[config.mk]
export PLATFORM = asap7
export DESIGN_NAME = hamming_tx_scheduler_flat
export DESIGN_NICKNAME = d
export VERILOG_FILES = /design/src/rtl/hamming_tx_scheduler_if.sv /design/src/rtl/hamming_tx_scheduler.sv /design/src/flat_wrapper.sv
export SDC_FILE = /design/constraint.sdc
export NUM_CORES = 1
export LEC_CHECK = 0
export ABC_AREA = 1
export BUFFER_PORTS_ARGS = -buffer_cell BUFx2_ASAP7_75t_R
export CAP_MARGIN = 10
export CORE_MARGIN = 0.75
export CORE_UTILIZATION = 35
export CORNER = TC
export CTS_BUF_LIST = BUFx2_ASAP7_75t_R BUFx4_ASAP7_75t_R BUFx8_ASAP7_75t_R
export DETAILED_ROUTE_END_ITERATION = 8
export PLACE_DENSITY_LB_ADDON = 0.3
export SYNTH_ARGS = -nofsm -noshare
export SYNTH_HDL_FRONTEND = slang
export SYNTH_SLANG_ARGS = --single-unit
[constraint.sdc]
# times in ps, capacitances in fF
create_clock -name clk -period 370 [get_ports clk]
set_input_delay 55.5 -clock clk [delete_from_list [all_inputs] [get_ports clk]]
set_output_delay 55.5 -clock clk [all_outputs]
set_load 0.5 [all_outputs]
[src/rtl/hamming_tx_scheduler_if.sv]
// Byte-serializer handshake shared between the scheduler (master) and the
// UART TX serializer (slave).
interface hamming_tx_scheduler_if;
    logic       tx_start;  // one-cycle start pulse
    logic [7:0] tx_byte;   // stable from tx_start until tx_done
    logic       tx_busy;   // serializer still shifting a byte
    logic       tx_done;   // one-cycle completion pulse

    modport master (
        output tx_start,
        output tx_byte,
        input  tx_busy,
        input  tx_done
    );

    modport slave (
        input  tx_start,
        input  tx_byte,
        output tx_busy,
        output tx_done
    );
endinterface

[src/rtl/hamming_tx_scheduler.sv]
// Round-robin scheduler sharing one UART byte serializer between two nibble
// requesters. The granted nibble is Hamming(8,4) encoded, XORed with that
// requester's error-injection bias and handed to the serializer. Each frame
// is followed by an inter-frame gap; a serializer that never completes is
// abandoned after TIMEOUT_CYCLES with a one-cycle err pulse.
module hamming_tx_scheduler #(
    parameter int unsigned GAP_CYCLES     = 868,
    parameter int unsigned TIMEOUT_CYCLES = 20000
) (
    input  logic                          clk,
    input  logic                          rst,

    input  logic                          req0_i,
    input  logic [3:0]                    data0_i,
    input  logic [7:0]                    bias0_i,
    output logic                          ack0_o,

    input  logic                          req1_i,
    input  logic [3:0]                    data1_i,
    input  logic [7:0]                    bias1_i,
    output logic                          ack1_o,

    hamming_tx_scheduler_if.master        tx,

    output logic                          grant_id_o,
    output logic                          busy_o,
    output logic [7:0]                    cnt0_o,
    output logic [7:0]                    cnt1_o,
    output logic                          err_o
);

    // One timer serves both the WAIT_DONE timeout and the GAP count, so it is
    // sized for the larger of the two terminal values.
    localparam int unsigned MaxCnt = (TIMEOUT_CYCLES > GAP_CYCLES) ? TIMEOUT_CYCLES : GAP_CYCLES;
    localparam int unsigned TimerW = (MaxCnt > 1) ? $clog2(MaxCnt) : 1;

    // GAP_CYCLES = 0 still spends one cycle in GAP, same as GAP_CYCLES = 1.
    localparam logic [TimerW-1:0] GapLast =
        (GAP_CYCLES == 0) ? TimerW'(0) : TimerW'(GAP_CYCLES - 1);
    localparam logic [TimerW-1:0] TimeoutLast =
        (TIMEOUT_CYCLES == 0) ? TimerW'(0) : TimerW'(TIMEOUT_CYCLES - 1);

    typedef enum logic [1:0] {
        StIdle,
        StIssue,
        StWaitDone,
        StGap
    } state_e;

    state_e              state_q;
    logic [TimerW-1:0]   timer_q;
    logic                last_grant_q;
    logic                grant_id_q;
    logic                ack0_q;
    logic                ack1_q;
    logic                tx_start_q;
    logic [7:0]          tx_byte_q;
    logic [7:0]          cnt0_q;
    logic [7:0]          cnt1_q;
    logic                err_q;

    logic                sel_valid;
    logic                sel_id;
    logic [3:0]          sel_nibble;
    logic [7:0]          sel_bias;
    logic [7:0]          enc_byte;

    // Hamming(8,4): code = {p8,d3,d2,d1,p4,d0,p2,p1}, p8 is overall parity.
    function automatic logic [7:0] hamming_encode(input logic [3:0] d);
        logic p1;
        logic p2;
        logic p4;
        logic p8;
        p1 = d[0] ^ d[1] ^ d[3];
        p2 = d[0] ^ d[2] ^ d[3];
        p4 = d[1] ^ d[2] ^ d[3];
        p8 = p1 ^ p2 ^ p4 ^ d[0] ^ d[1] ^ d[2] ^ d[3];
        return {p8, d[3], d[2], d[1], p4, d[0], p2, p1};
    endfunction

    // Arbitration and encoding of the candidate grant.
    always_comb begin
        sel_valid = req0_i | req1_i;
        // With both requesting, the one not served last wins; otherwise the
        // sole requester wins (req1_i alone selects 1, req0_i alone selects 0).
        if (req0_i && req1_i) begin
            sel_id = ~last_grant_q;
        end else begin
            sel_id = req1_i;
        end
        sel_nibble = sel_id ? data1_i : data0_i;
        sel_bias   = sel_id ? bias1_i : bias0_i;
        enc_byte   = hamming_encode(sel_nibble) ^ sel_bias;
    end

    // Scheduler FSM with registered handshake, data and status outputs.
    always_ff @(posedge clk or posedge rst) begin
        if (rst) begin
            state_q      <= StIdle;
            timer_q      <= '0;
            last_grant_q <= 1'b1;
            grant_id_q   <= 1'b0;
            ack0_q       <= 1'b0;
            ack1_q       <= 1'b0;
            tx_start_q   <= 1'b0;
            tx_byte_q    <= 8'h00;
            cnt0_q       <= 8'h00;
            cnt1_q       <= 8'h00;
            err_q        <= 1'b0;
        end else begin
            // Pulse outputs default low; states below raise them for one cycle.
            ack0_q     <= 1'b0;
            ack1_q     <= 1'b0;
            tx_start_q <= 1'b0;
            err_q      <= 1'b0;

            unique case (state_q)
                StIdle: begin
                    if (!tx.tx_busy && sel_valid) begin
                        ack0_q       <= ~sel_id;
                        ack1_q       <= sel_id;
                        tx_byte_q    <= enc_byte;
                        grant_id_q   <= sel_id;
                        last_grant_q <= sel_id;
                        state_q      <= StIssue;
                    end
                end

                StIssue: begin
                    tx_start_q <= 1'b1;
                    timer_q    <= '0;
                    state_q    <= StWaitDone;
                end

                StWaitDone: begin
                    // Completion wins over a timeout expiring in the same cycle.
                    if (tx.tx_done) begin
                        if (grant_id_q) begin
                            cnt1_q <= cnt1_q + 8'd1;
                        end else begin
                            cnt0_q <= cnt0_q + 8'd1;
                        end
                        timer_q <= '0;
                        state_q <= StGap;
                    end else if (timer_q == TimeoutLast) begin
                        err_q   <= 1'b1;
                        timer_q <= '0;
                        state_q <= StGap;
                    end else begin
                        timer_q <= timer_q + TimerW'(1);
                    end
                end

                StGap: begin
                    if (timer_q == GapLast) begin
                        timer_q <= '0;
                        state_q <= StIdle;
                    end else begin
                        timer_q <= timer_q + TimerW'(1);
                    end
                end

                default: begin
                    state_q <= StIdle;
                end
            endcase
        end
    end

    assign tx.tx_start = tx_start_q;
    assign tx.tx_byte  = tx_byte_q;
    assign ack0_o      = ack0_q;
    assign ack1_o      = ack1_q;
    assign grant_id_o  = grant_id_q;
    assign busy_o      = (state_q != StIdle);
    assign cnt0_o      = cnt0_q;
    assign cnt1_o      = cnt1_q;
    assign err_o       = err_q;

endmodule
[src/flat_wrapper.sv]
// flat-port wrapper written by rule: the top's interface ports become plain ports
module hamming_tx_scheduler_flat 
#(
    parameter int unsigned GAP_CYCLES     = 868,
    parameter int unsigned TIMEOUT_CYCLES = 20000
)
  (clk, rst, req0_i, data0_i, bias0_i, ack0_o, req1_i, data1_i, bias1_i, ack1_o, grant_id_o, busy_o, cnt0_o, cnt1_o, err_o, tx_tx_start, tx_tx_byte, tx_tx_busy, tx_tx_done);
  hamming_tx_scheduler_if tx_i ();
  input  logic clk;
  input  logic rst;
  input  logic req0_i;
  input  logic [3:0] data0_i;
  input  logic [7:0] bias0_i;
  output logic ack0_o;
  input  logic req1_i;
  input  logic [3:0] data1_i;
  input  logic [7:0] bias1_i;
  output logic ack1_o;
  output logic grant_id_o;
  output logic busy_o;
  output logic [7:0] cnt0_o;
  output logic [7:0] cnt1_o;
  output logic err_o;
  output wire logic [$bits(tx_i.tx_start)-1:0] tx_tx_start;
  output wire logic [$bits(tx_i.tx_byte)-1:0] tx_tx_byte;
  input wire logic [$bits(tx_i.tx_busy)-1:0] tx_tx_busy;
  input wire logic [$bits(tx_i.tx_done)-1:0] tx_tx_done;
  assign tx_tx_start = tx_i.tx_start;
  assign tx_tx_byte = tx_i.tx_byte;
  assign tx_i.tx_busy = tx_tx_busy;
  assign tx_i.tx_done = tx_tx_done;
  hamming_tx_scheduler #(.GAP_CYCLES(GAP_CYCLES), .TIMEOUT_CYCLES(TIMEOUT_CYCLES)) u_core (.clk(clk), .rst(rst), .req0_i(req0_i), .data0_i(data0_i), .bias0_i(bias0_i), .ack0_o(ack0_o), .req1_i(req1_i), .data1_i(data1_i), .bias1_i(bias1_i), .ack1_o(ack1_o), .tx(tx_i), .grant_id_o(grant_id_o), .busy_o(busy_o), .cnt0_o(cnt0_o), .cnt1_o(cnt1_o), .err_o(err_o));
endmodule
### Word level (Yosys, flattened, before mapping)

Cells that the tools add are included.

* eq/ne operators: 8
* multiplexer cells: 20
* add/subtract/negate cells: 3
* reductions and logical operators: 10
* bitwise logic cells: 17

Operators by type and width (number)
* 15-bit 2-to-1 mux: 3
* 15-bit one-hot mux with 3 select lines: 1
* 8-bit by 1-bit adder with 8-bit output, second input constant: 2
* 15-bit by 1-bit adder with 15-bit output, second input constant: 1
* 15-bit by 10-bit equality test with 1-bit output, second input constant: 1
* 15-bit equality test, second input constant: 1
* 1-bit XOR: 12
* 1-bit 2-to-1 mux: 9
* 3-bit AND reduction: 3
* 2-bit 2-to-1 mux: 4
* 8-bit 2-to-1 mux: 1
* 2-bit one-hot mux with 4 select lines: 1
* 8-bit XOR: 1
* 2-bit equality test, second input constant: 2
* 4-bit 2-to-1 mux: 1
* 2-bit by 1-bit inequality test with 1-bit output, second input constant: 2
* 3-bit by 2-bit inequality test with 1-bit output, second input constant: 1
* 1-bit inverter: 3
* 3-bit nonzero test: 1
* 2-bit by 1-bit equality test with 1-bit output, second input constant: 1
* 1-bit logical AND: 2
* 2-bit zero test: 1
* 2-bit AND reduction: 1
* 2-bit nonzero test: 1
* other kinds (2): 2

* output and inout port bits: 30
* input bits: 30
* logic and storage cells: 69
* bits in registers: 47

### Logic depth before layout (Yosys ltp)

Gate-level depths: netlist of the first run.

* depth after elaboration: 12
* mapped depth: 8

### Worst setup path after synthesis of the first run

No wires, ideal clock.

* path type: register -> register
* from: register u_core.timer_q[5]
* to: register u_core.timer_q[9]
* library setup time: 22.8 ps
* data required time: 347.2 ps
* period minus slack after synthesis: 260.8 ps
* arrival time: 238.0 ps
* stages on the path, launching flop included: 9
* slack: 109.2 ps
* cells stage by stage: DFFASRHQNx1 -> INVx2 -> NOR2x1 -> NAND2x1 -> NOR2x1 -> AOI21x1 -> NOR3x2 -> BUFx12f -> NOR3x2

* cells in the longest elaborated chain, start to end: 4
* elaborated cells between the ends (all ways): 7
* classes of those cells: add/sub: 1; eq/ne: 2; mux: 4

Ends and longest elaborated chain
* start, declared: RTL line hamming_tx_scheduler.sv:51 `logic [TimerW-1:0] timer_q;`
* start signal, assigned: RTL line hamming_tx_scheduler.sv:150 `timer_q <= timer_q + TimerW'(1);`
* start signal, assigned: RTL line hamming_tx_scheduler.sv:159 `timer_q <= timer_q + TimerW'(1);`
* 15-bit by 1-bit adder with 15-bit output or 15-bit equality test (tied branches): RTL line hamming_tx_scheduler.sv:150, hamming_tx_scheduler.sv:159, hamming_tx_scheduler.sv:145
* 15-bit 2-to-1 mux: RTL line hamming_tx_scheduler.sv:145 `end else if (timer_q == TimeoutLast) begin`
* 15-bit 2-to-1 mux: RTL line hamming_tx_scheduler.sv:137 `if (tx.tx_done) begin`
* 15-bit one-hot mux with 3 select lines (*): RTL line hamming_tx_scheduler.sv:117 `unique case (state_q)`

Every way passes the cells marked *; elsewhere a longest branch is shown, timed or not.
A chain may end at the register's enable or synchronous reset.

### Worst setup path after layout of the first run

* from: register u_core.state_q[0]
* to: register u_core.timer_q[13]

* cells in the longest elaborated chain, start to end: 2
* elaborated cells between the ends (all ways): 5
* classes of those cells: eq/ne: 3; mux: 1; reduce/logical: 1

Ends and longest elaborated chain
* start, declared: RTL line hamming_tx_scheduler.sv:50 `state_e state_q;`
* start signal, assigned: RTL line hamming_tx_scheduler.sv:99 `state_q <= StIdle;`
* start signal, assigned: RTL line hamming_tx_scheduler.sv:125 `state_q <= StIssue;`
* start signal, assigned: RTL line hamming_tx_scheduler.sv:132 `state_q <= StWaitDone;`
* 2-bit equality test or 2-bit by 1-bit equality test with 1-bit output (tied branches): RTL line hamming_tx_scheduler.sv:117
* 15-bit one-hot mux with 3 select lines or 3-bit nonzero test (tied branches)

Several ways; a longest one is shown, not always the timed one.

==> metrics.csv, run 1 <==
metric;value;unit
outcome;finished, final reports clean;
CP Capture Type;flip-flop;
total gr overflow;0;
n_diodes;0;
Static Leakage;35.8;nW
Vert. Die Dim;12.8;um
Netlist cell types;31;
CTS tree;done;
fmax;3360;MHz
Ports;60;
period utilization;80.3;%
DR pass1 iterations;2;
Hold Crit Class;in -> async;
clock skew;3.91;ps
MaxCap Viol Count;0;
final RePlAce weighted congestion;0.533;
Die Wd;12.8;um
Mapped Avg Cell Area;0.142;um^2
CORE AREA;125;um^2
post-CTS resize count;0;
total number of vias;2652;
hold_buf cts;0;
H-Tree Level Count;2;
postcts setup bufs;0;
Fillers;667;
Slew headroom;51.9;%
PortBufs;59;
fin worst setup slack;72.8;ps
Starting DRT DRC Count;43;
CTS Buffer Depth;2;
DP Wirelength;569;um
Seq/Total Area, Yosys;39.8;%
Worst-Skew Late Latency;58;ps
Initial Util;35.8;%
Wirelength per Cell;1.37;um
#FFs+latches synth;47;
startpoint type of the worst setup path;flip-flop;
Routed Antenna Nets;0;
Cells after Synth;314;
CP arrival;335;ps
share of post-route cells with drive strength above 1;35.6;%
final hold violations;0;
Avg Vias per Cell;5.24;
unrepaired setup endpoints after global routing;false;
critical path required time;408;ps
critical path class;reg -> reg;
setup TNS;0;ps
Setup WS pre-CTS;69.1;ps
Total GRT Usage;5.53;%
largest net degree at the start of global routing;35;
layout net count;453;
die area;164;um^2
Clk pin slew, worst setup/hold paths;28;ps
Cell Area, Synth;44.7;um^2
first-pass GRT wire length;1190;um
row count;41;
Worst-Margin Slew;154;ps
vias in the first global route;2631;
Peak supply drop;4.89;mV
final slew viol count;0;
Tot Pwr;0.620;mW
# setup viols final;0;
detailed-route DRC error count;0;
CP max FO;14;
Tmin final;297;ps
PD cells;11500;nW/um^2
Root Buffer;BUFx4;
Post-Route WL;694;um
area delta synth->final;20.1;%
total CTS buffers;5;
Yosys Warn Count;1;
number of clock sinks;47;
==> layer usage <==
layer | up-vias | wire length (um) | part of all wire (%) | track usage, %
M1 | 1092 | - | - | -
M2 | 1422 | 280 | 40 | 12.2
M3 | 111 | 345 | 50 | 11.1
M4 | 27 | 49 | 7.1 | 2.03
M5 | 0 | 19 | 2.7 | 1.84
M6 | 0 | 0 | 0 | 0
M7 | - | 0 | 0 | 0
==> cell usage after synthesis <==
cell type	count	area share (%)
OAI21x1	6	1.6
NOR2x2	9	2.9
NOR3x2	5	3.3
NAND3x2	1	0.65
XOR2x1	5	2.0
INVx2	8	1.0
XOR2x2	24	8.6
AND3x1	4	0.78
BUFx12f	1	0.59
NOR2x1	33	6.5
TIEHIx1	1	0.098
AND5x1	1	0.26
NOR3x1	6	2.2
DFFASRHQNx1	47	40
BUFx6f	3	0.98
OA21x2	6	1.4
AND2x4	3	0.98
INVx4	1	0.20
BUFx2	1	0.16
OR3x1	4	0.78
OR4x1	1	0.23
INVx1	54	5.3
AND2x2	14	2.7
AO21x1	16	3.1
NAND2x2	5	1.6
NAND2x1	43	8.4
AOI211x1	1	0.39
AND3x4	1	0.46
XNOR2x2	4	1.4
NAND3x1	1	0.36
AOI21x1	5	1.3
==> kinds of logic after synthesis <==
logic type | Yosys count | synth area share [%]
buf+inv | 68 | 8.25
compound gates | 34 | 7.76
xor+xnor | 33 | 12.0
other cells | 1 | 0.0978
flops | 47 | 39.8
simple gates | 131 | 32.1
==> state kept, by name, summed over array words and instances, names as in the netlist <==
signal / cells
u_core.tx.tx_byte: 8
u_core.grant_id_o: 1
u_core.cnt0_o: 8
u_core.state_q: 2
u_core.last_grant_q: 1
u_core.ack0_o: 1
u_core.ack1_o: 1
u_core.cnt1_o: 8
u_core.timer_q: 15
u_core.err_o: 1
u_core.tx.tx_start: 1
==> path summary, 6_finish.rpt <==
| kind | slack [ps] | from | cells past startpoint | to |
|---|---|---|---|---|
| max in group asynchronous | 253 | rst | 3 | u_core.cnt1_o[3]$_DFFE_PP0P_ |
| setup reg to reg | 73 | u_core.state_q[0]$_DFFE_PP0P_ | 5 | u_core.timer_q[13]$_DFFE_PP0P_ |
| hold reg to reg | 72 | u_core.tx.tx_byte[3]$_DFFE_PP0P_ | 3 | u_core.tx.tx_byte[3]$_DFFE_PP0P_ |
| setup / recovery | 73 | u_core.state_q[0]$_DFFE_PP0P_ | 5 | u_core.timer_q[13]$_DFFE_PP0P_ |
| min in group clk | 28 | tx_tx_done | 3 | u_core.err_o$_DFF_PP0_ |
| hold / removal | 25 | rst | 2 | u_core.cnt1_o[7]$_DFFE_PP0P_ |
==> final cells by class <==
cell class,count,area (um^2),area share [%]
Multi-Input combinational cell,198,23.2,43.1
Sequential cell,47,17.8,33.2
Timing Repair Buffer,61,4.48,8.33
Inverter,63,2.93,5.45
Tap cell,82,2.39,4.45
Tie cell,47,2.06,3.83
Clock buffer,6,0.685,1.28
Clock inverter,2,0.190,0.353
==> cells in the final DEF, fill, tap and decap left out, drive strengths merged <==
cell type,Yosys,layout
OA21,6,6
NAND2,48,48
INV,63,65
AOI211,1,1
XOR2,29,29
AND2,17,17
AND5,1,1
OR3,4,4
AOI21,5,5
DFFASRHQN,47,47
NOR3,11,11
AND3,5,5
OAI21,6,6
NOR2,42,42
NAND3,2,2
BUF,5,67
TIEHI,1,47
AO21,16,16
OR4,1,1
XNOR2,4,4
==> power breakdown <==
part           leakage, nW  switching, mW  total (mW)  internal (mW)
logic                 27.1          0.167       0.306          0.139
registers             7.69         0.0400       0.227          0.187
clock network         1.07         0.0507      0.0874         0.0367
total                 35.8          0.257       0.620          0.363
==> through the flow <==
stage | std cells | util, % | hold WS [ps] | area, um^2
finish | 506 | 43.0 | 24.6 | 53.7
global route | 506 | 43.0 | 24.8 | 53.7
CTS | 506 | 43.0 | 25.6 | 53.7
detailed placement | 498 | 42.3 | 73.3 | 52.9
global placement | 498 | 42.3 | 72.2 | 52.9
floorplan | 360 | - | 68.7 | 46.7
==> critical path: stages, from the launching register on <==
cell and delay [ps]:
DFFASRHQNx1 97, INVx4 16, OR3x1 33, AOI21x1 30, NOR3x2 73, NOR3x1 21
Power figures use the tool's default switching activity.
==> run 2: changes to the inputs <==
==> constraint.sdc (replaced) <==
# times in ps, capacitances in fF
create_clock -name clk -period 290 [get_ports clk]
set_input_delay 43.5 -clock clk [delete_from_list [all_inputs] [get_ports clk]]
set_output_delay 43.5 -clock clk [all_outputs]
set_load 0.5 [all_outputs]
==> metrics.csv, run 2 (same netlist as run 1, synthesis figures left out) <==
metric;value;unit;change
Ports;60;;unchanged
fmax;3650;MHz;+8.5%
Clk pin slew, worst setup/hold paths;29;ps;about the same
fin worst setup slack;16.1;ps;-56.6 ps
unrepaired setup endpoints after global routing;false;;
crit path max-delay cell type;DFFASRHQNx1;;
vias in the first global route;2689;;+2.2%
R2R Path End;u_core.tx.tx_byte[3]$_DFFE_PP0P_;;
Tmin final;274;ps;-23.4 ps
Wirelength per Cell;1.35;um;-1.9%
die area;164;um^2;unchanged
largest net degree at the start of global routing;31;;-11%
number of clock sinks;47;;unchanged
critical path class;reg -> reg;;
most common cell after layout, fill and taps aside;BUFx2;;
most frequent CP cell;NAND2x2;;
CP arrival;314;ps;-22 ps
Post-Route WL;690;um;-0.58%
PD cells;14700;nW/um^2;+27%
Total GRT Usage;5.49;%;-0.041 points
outcome;finished, final reports clean;;
period utilization;94.4;%;+14 points
postcts setup bufs;0;;unchanged
final core occ;43.5;%;+0.48 points
most frequent cells in the layout;59 x BUFx2, 53 x INVx1, 47 x DFFASRHQNx1, 47 x TIEHIx1, 43 x NAND2x1;;
CP max stage delay;71;ps;-25 ps
Worst R2R Start;u_core.last_grant_q$_DFFE_PP1P_;;
Slew headroom;56.6;%;+4.7 points
startpoint type of the worst setup path;flip-flop;;
first-pass GRT wire length;1200;um;+1.0%
hold_buf cts;0;;unchanged
Hold Crit Class;in -> async;;
final slew viol count;0;;unchanged
setup TNS;0;ps;unchanged
total number of vias;2661;;+0.34%
Peak supply drop;7.35;mV;+50%
Biggest register;u_core.timer_q;;
DP Wirelength;564;um;-0.77%
Initial Util;35.8;%;unchanged
CTS tree;done;;
critical path required time;330;ps;-79 ps
CP max FO;8;;-6
final hold violations;0;;unchanged
share of post-route cells with drive strength above 1;36.7;%;+1.0 points
# setup viols final;0;;unchanged
MaxCap Viol Count;0;;unchanged
total gr overflow;0;;unchanged
clock skew;4.33;ps;+0.425 ps
Avg Vias per Cell;5.19;;-1.0%
post-CTS resize count;0;;unchanged
detailed-route DRC error count;0;;unchanged
CP Capture Type;flip-flop;;
FF-to-FF path depth;8;;+3
Worst-Margin Slew;139;ps;-15.0 ps
Static Leakage;36.7;nW;+2.6%
n_diodes;0;;unchanged
CP Cell Sequence;INVx2 > AOI21x1 > BUFx3 > NAND2x2 > NAND2x2 > XOR2x1 > XOR2x2 > OAI21x1;;
total CTS buffers;5;;unchanged
Root Buffer;BUFx4;;
H-Tree Level Count;2;;unchanged
Tot Pwr;0.798;mW;+29%
row count;41;;unchanged
r2r setup slk;16;ps;-57 ps
final RePlAce weighted congestion;0.540;;+1.2%
Crit path max-delay family;flip-flops;;
CTS Buffer Depth;2;;unchanged
Die Wd;12.8;um;unchanged
Setup WS pre-CTS;16.4;ps;-52.7 ps
Buffers & Inverters on Critical Path;2;;+1
PortBufs;59;;unchanged
Starting DRT DRC Count;44;;+2.3%
layout net count;460;;+1.5%
DR pass1 iterations;2;;unchanged
max reg flops;15;;unchanged
Worst-Skew Late Latency;59;ps;about the same
area delta synth->final;21.4;%;
CORE AREA;125;um^2;unchanged
Fillers;679;;+1.8%
Routed Antenna Nets;0;;unchanged
Vert. Die Dim;12.8;um;unchanged
run 2: cell count changes in the layout (fill, tap and decap cells not counted), sizes merged:
| cell | previous run | this run |
|---|---|---|
| BUF | 67 | 73 |
| INV | 65 | 66 |
run 2: layout make-up:
| cell class | count | area, um^2 | area share [%] |
|---|---|---|---|
| Multi-Input combinational cell | 198 | 23.2 | 42.7 |
| Sequential cell | 47 | 17.8 | 32.8 |
| Timing Repair Buffer | 68 | 5.21 | 9.58 |
| Inverter | 63 | 2.93 | 5.39 |
| Tap cell | 82 | 2.39 | 4.40 |
| Tie cell | 47 | 2.06 | 3.78 |
| Clock buffer | 5 | 0.510 | 0.939 |
| Clock inverter | 3 | 0.233 | 0.429 |
run 2: worst max-delay path by stage:
| stage | from | end | cells past startpoint | slack [ps] |
|---|---|---|---|---|
| 6_report | u_core.last_grant_q$_DFFE_PP1P_ | u_core.tx.tx_byte[3]$_DFFE_PP0P_ | 8 | 16 |
| 5_1_grt | u_core.timer_q[10]$_DFFE_PP0P_ | u_core.timer_q[12]$_DFFE_PP0P_ | 7 | 8 |
| 4_1_cts | u_core.last_grant_q$_DFFE_PP1P_ | u_core.tx.tx_byte[3]$_DFFE_PP0P_ | 8 | 16 |
| 3_5_place_dp | u_core.last_grant_q$_DFFE_PP1P_ | u_core.tx.tx_byte[1]$_DFFE_PP0P_ | 8 | 16 |
| 3_3_place_gp | u_core.timer_q[10]$_DFFE_PP0P_ | u_core.timer_q[13]$_DFFE_PP0P_ | 7 | 17 |
| 2_1_floorplan | u_core.timer_q[5]$_DFFE_PP0P_ | u_core.timer_q[9]$_DFFE_PP0P_ | 8 | 29 |
run 2: power breakdown:
part / internal, mW / switching, mW / total (mW)
registers: 0.238 / 0.0469 / 0.285
clock network: 0.0357 / 0.0652 / 0.101
logic: 0.194 / 0.218 / 0.412
total: 0.468 / 0.330 / 0.798
run 2: worst register-to-register path, stage delays in order (launching register included):
cell         delay, ps
DFFASRHQNx1         71
INVx2               13
AOI21x1             32
BUFx3               39
NAND2x2             14
NAND2x2             17
XOR2x1              27
XOR2x2              31
OAI21x1             11
run 2: layer usage:
metal	routed length, um	GRT usage [%]	share of wire, %
M2	291	12.5	42
M3	329	10.6	48
M4	50	2.12	7.2
M5	20	1.71	2.9
M6	0	0	0
M7	0	0	0
run 2: per-stage QoR:
| step | cells | hold slack (ps) | cell area (um^2) |
|---|---|---|---|
| final | 513 | 10.1 | 54.3 |
| after global routing | 513 | 10.8 | 54.3 |
| after CTS | 513 | 11.9 | 54.3 |
| after detailed placement | 505 | 71.9 | 53.6 |
| after global placement | 505 | 72.4 | 53.6 |
| after floorplan | 360 | 61.4 | 46.7 |
==> run 3: changes to the inputs <==
--- a/config.mk
+++ b/config.mk
@@ -8,7 +8,6 @@
 export ABC_AREA = 1
 export BUFFER_PORTS_ARGS = -buffer_cell BUFx2_ASAP7_75t_R
 export CAP_MARGIN = 10
-export CORE_MARGIN = 0.75
 export CORE_UTILIZATION = 35
 export CORNER = TC
 export CTS_BUF_LIST = BUFx2_ASAP7_75t_R BUFx4_ASAP7_75t_R BUFx8_ASAP7_75t_R
==> constraint.sdc (replaced) <==
# times in ps, capacitances in fF
create_clock -name clk -period 224 [get_ports clk]
set_input_delay 33.6 -clock clk [delete_from_list [all_inputs] [get_ports clk]]
set_output_delay 33.6 -clock clk [all_outputs]
set_load 0.5 [all_outputs]
==> metrics.csv, run 3 (same netlist as run 1, synthesis figures left out) <==
metric;value;unit;change
Worst-Margin Slew;104;ps;-34.8 ps
first-pass GRT wire length;1350;um;+13%
WL M3;370;um;+12%
top sig layer;M5;;
most frequent cells in the layout;66 x BUFx3, 60 x BUFx2, 51 x INVx1;;
placed cell count;561;;+11%
final slew viol count;0;;unchanged
CORE AREA;124;um^2;-0.48%
PortBufs;59;;unchanged
number of clock sinks;47;;unchanged
most common cell after layout, fill and taps aside;BUFx3;;
Die Wd;13.3;um;+3.9%
Hold Crit Class;in -> reg;;
Ports;60;;unchanged
Post-Layout Cell Count;587;;+14%
die area;177;um^2;+8.0%
area delta synth->final;40.1;%;
Clk pin slew, worst setup/hold paths;27;ps;-2 ps
CP Capture Type;flip-flop;;
fmax;3820;MHz;+4.7%
CP max stage delay;64;ps;-7 ps
Crit path max-delay family;buffers and inverters;;
clock skew;4.40;ps;+0.0704 ps
Initial Util;36.0;%;+0.17 points
Static Leakage;51.5;nW;+40%
DR pass1 iterations;2;;unchanged
setup TNS;-929;ps;-929 ps
MaxCap Viol Count;0;;unchanged
period utilization;117;%;+22 points
failing checks;setup timing;;
layout net count;534;;+16%
Slew headroom;67.5;%;+11 points
Setup WS pre-CTS;-42.2;ps;-58.5 ps
Tmin final;262;ps;-12.2 ps
placed inst area;59.0;um^2;+10%
Post-Route WL;783;um;+13%
critical path required time;265;ps;-65 ps
max reg flops;15;;unchanged
n_diodes;0;;unchanged
Root Buffer;BUFx4;;
critical path class;reg -> reg;;
CTS tree;done;;
total gr overflow;0;;unchanged
Vert. Die Dim;13.3;um;+3.9%
CTS Buffer Depth;2;;unchanged
PD cells;19400;nW/um^2;+32%
# setup viols final;42;;+42
Starting DRT DRC Count;19;;-57%
fin worst setup slack;-37.7;ps;-53.8 ps
CP max FO;3;;-5
Total GRT Usage;5.69;%;+0.20 points
CP arrival;303;ps;-11 ps
H-Tree Level Count;2;;unchanged
row count;41;;unchanged
Worst-Skew Late Latency;58;ps;about the same
crit path max-delay cell type;DFFASRHQNx1;;
Detail Route M4 WL;53;um;+6.0%
final hold violations;0;;unchanged
total number of vias;3006;;+13%
Peak supply drop;8.77;mV;+19%
vias in the first global route;3010;;+12%
final core occ;50.4;%;+6.9 points
post-route cell area;62.7;um^2;+15%
M2 WL;327;um;+12%
Routed Antenna Nets;0;;unchanged
outcome;finished, violations left;;
Wirelength per Cell;1.33;um;-0.83%
CP Cell Sequence;BUFx3 > INVx2 > AOI21x1 > BUFx6f > BUFx6f > NAND2x1 > NAND2x1 > XOR2x1 > XOR2x2 > OAI21x1;;
unrepaired setup endpoints after global routing;true;;
total CTS buffers;5;;unchanged
Fillers;630;;-7.2%
Buffers & Inverters on Critical Path;4;;+2
largest net degree at the start of global routing;23;;-26%
final RePlAce weighted congestion;0.510;;-5.6%
Avg Vias per Cell;5.12;;-1.3%
share of post-route cells with drive strength above 1;48.3;%;+12 points
DP Wirelength;628;um;+11%
detailed-route DRC error count;0;;unchanged
Biggest register;u_core.timer_q;;
startpoint type of the worst setup path;flip-flop;;
run 3: cell count changes in the layout (fill, tap and decap cells not counted), sizes merged:
cell   previous run  this run
BUF              73       147
INV              66        65
NAND3             2         3
run 3: area by class of cell:
| cell class | count | area (um^2) | area share, % |
|---|---|---|---|
| multi-input combinational | 199 | 24.2 | 38.6 |
| sequential | 47 | 17.8 | 28.4 |
| timing repair buffer | 141 | 12.5 | 19.9 |
| inverter | 63 | 2.97 | 4.75 |
| tap | 82 | 2.39 | 3.82 |
| tie | 47 | 2.06 | 3.28 |
| clock buffer | 6 | 0.685 | 1.09 |
| clock inverter | 2 | 0.131 | 0.209 |
run 3: final timing paths:
path                                             startpoint                          endpoint  slack [ps]  cells after the start
max reg2reg                 u_core.last_grant_q$_DFFE_PP1P_  u_core.tx.tx_byte[1]$_DFFE_PP0P_         -38                     10
min reg2reg                u_core.tx.tx_byte[0]$_DFFE_PP0P_  u_core.tx.tx_byte[0]$_DFFE_PP0P_          70                      3
max in group asynchronous                               rst     u_core.timer_q[2]$_DFFE_PP0P_         139                      4
min                                              tx_tx_done            u_core.err_o$_DFF_PP0_           9                      3
max                         u_core.last_grant_q$_DFFE_PP1P_  u_core.tx.tx_byte[1]$_DFFE_PP0P_         -38                     10
min in group asynchronous                               rst      u_core.cnt0_o[7]$_DFFE_PP0P_          11                      3
run 3: repair_timing:
| action | 4_1_cts | 5_1_grt |
|---|---|---|
| hold buffers | 1 | 0 |
| hold endpoints to repair | 18 | 0 |
| pin swaps | 17 | 15 |
| setup buffers | 9 | 6 |
| setup endpoints to repair | 41 | 45 |
| cloned | 2 | 0 |
| resized for setup | 17 | 6 |
run 3: worst reg2reg max path: stages, from the launching register on:
cell	delay, ps
DFFASRHQNx1	64
BUFx3	24
INVx2	8
AOI21x1	15
BUFx6f	25
BUFx6f	18
NAND2x1	11
NAND2x1	13
XOR2x1	26
XOR2x2	28
OAI21x1	12
run 3: power by group:
group / total [mW] / internal, mW / switching, mW
clock: 0.138 / 0.0585 / 0.0800
combinational: 0.718 / 0.383 / 0.335
sequential: 0.358 / 0.308 / 0.0497
run 3: layer usage:
metal	global-route usage [%]	vias to the layer above
M1	-	1255
M2	13.0	1617
M3	11.0	107
M4	2.06	27
M5	1.97	0
M6	0	0
M7	0	-
run 3: through the flow:
stage	hold slack (ps)	power, mW
final	9.40	1.21
after global routing	7.96	1.27
after CTS	7.69	1.20
after detailed placement	60.6	1.02
after global placement	60.1	1.01
after floorplan	51.5	0.810
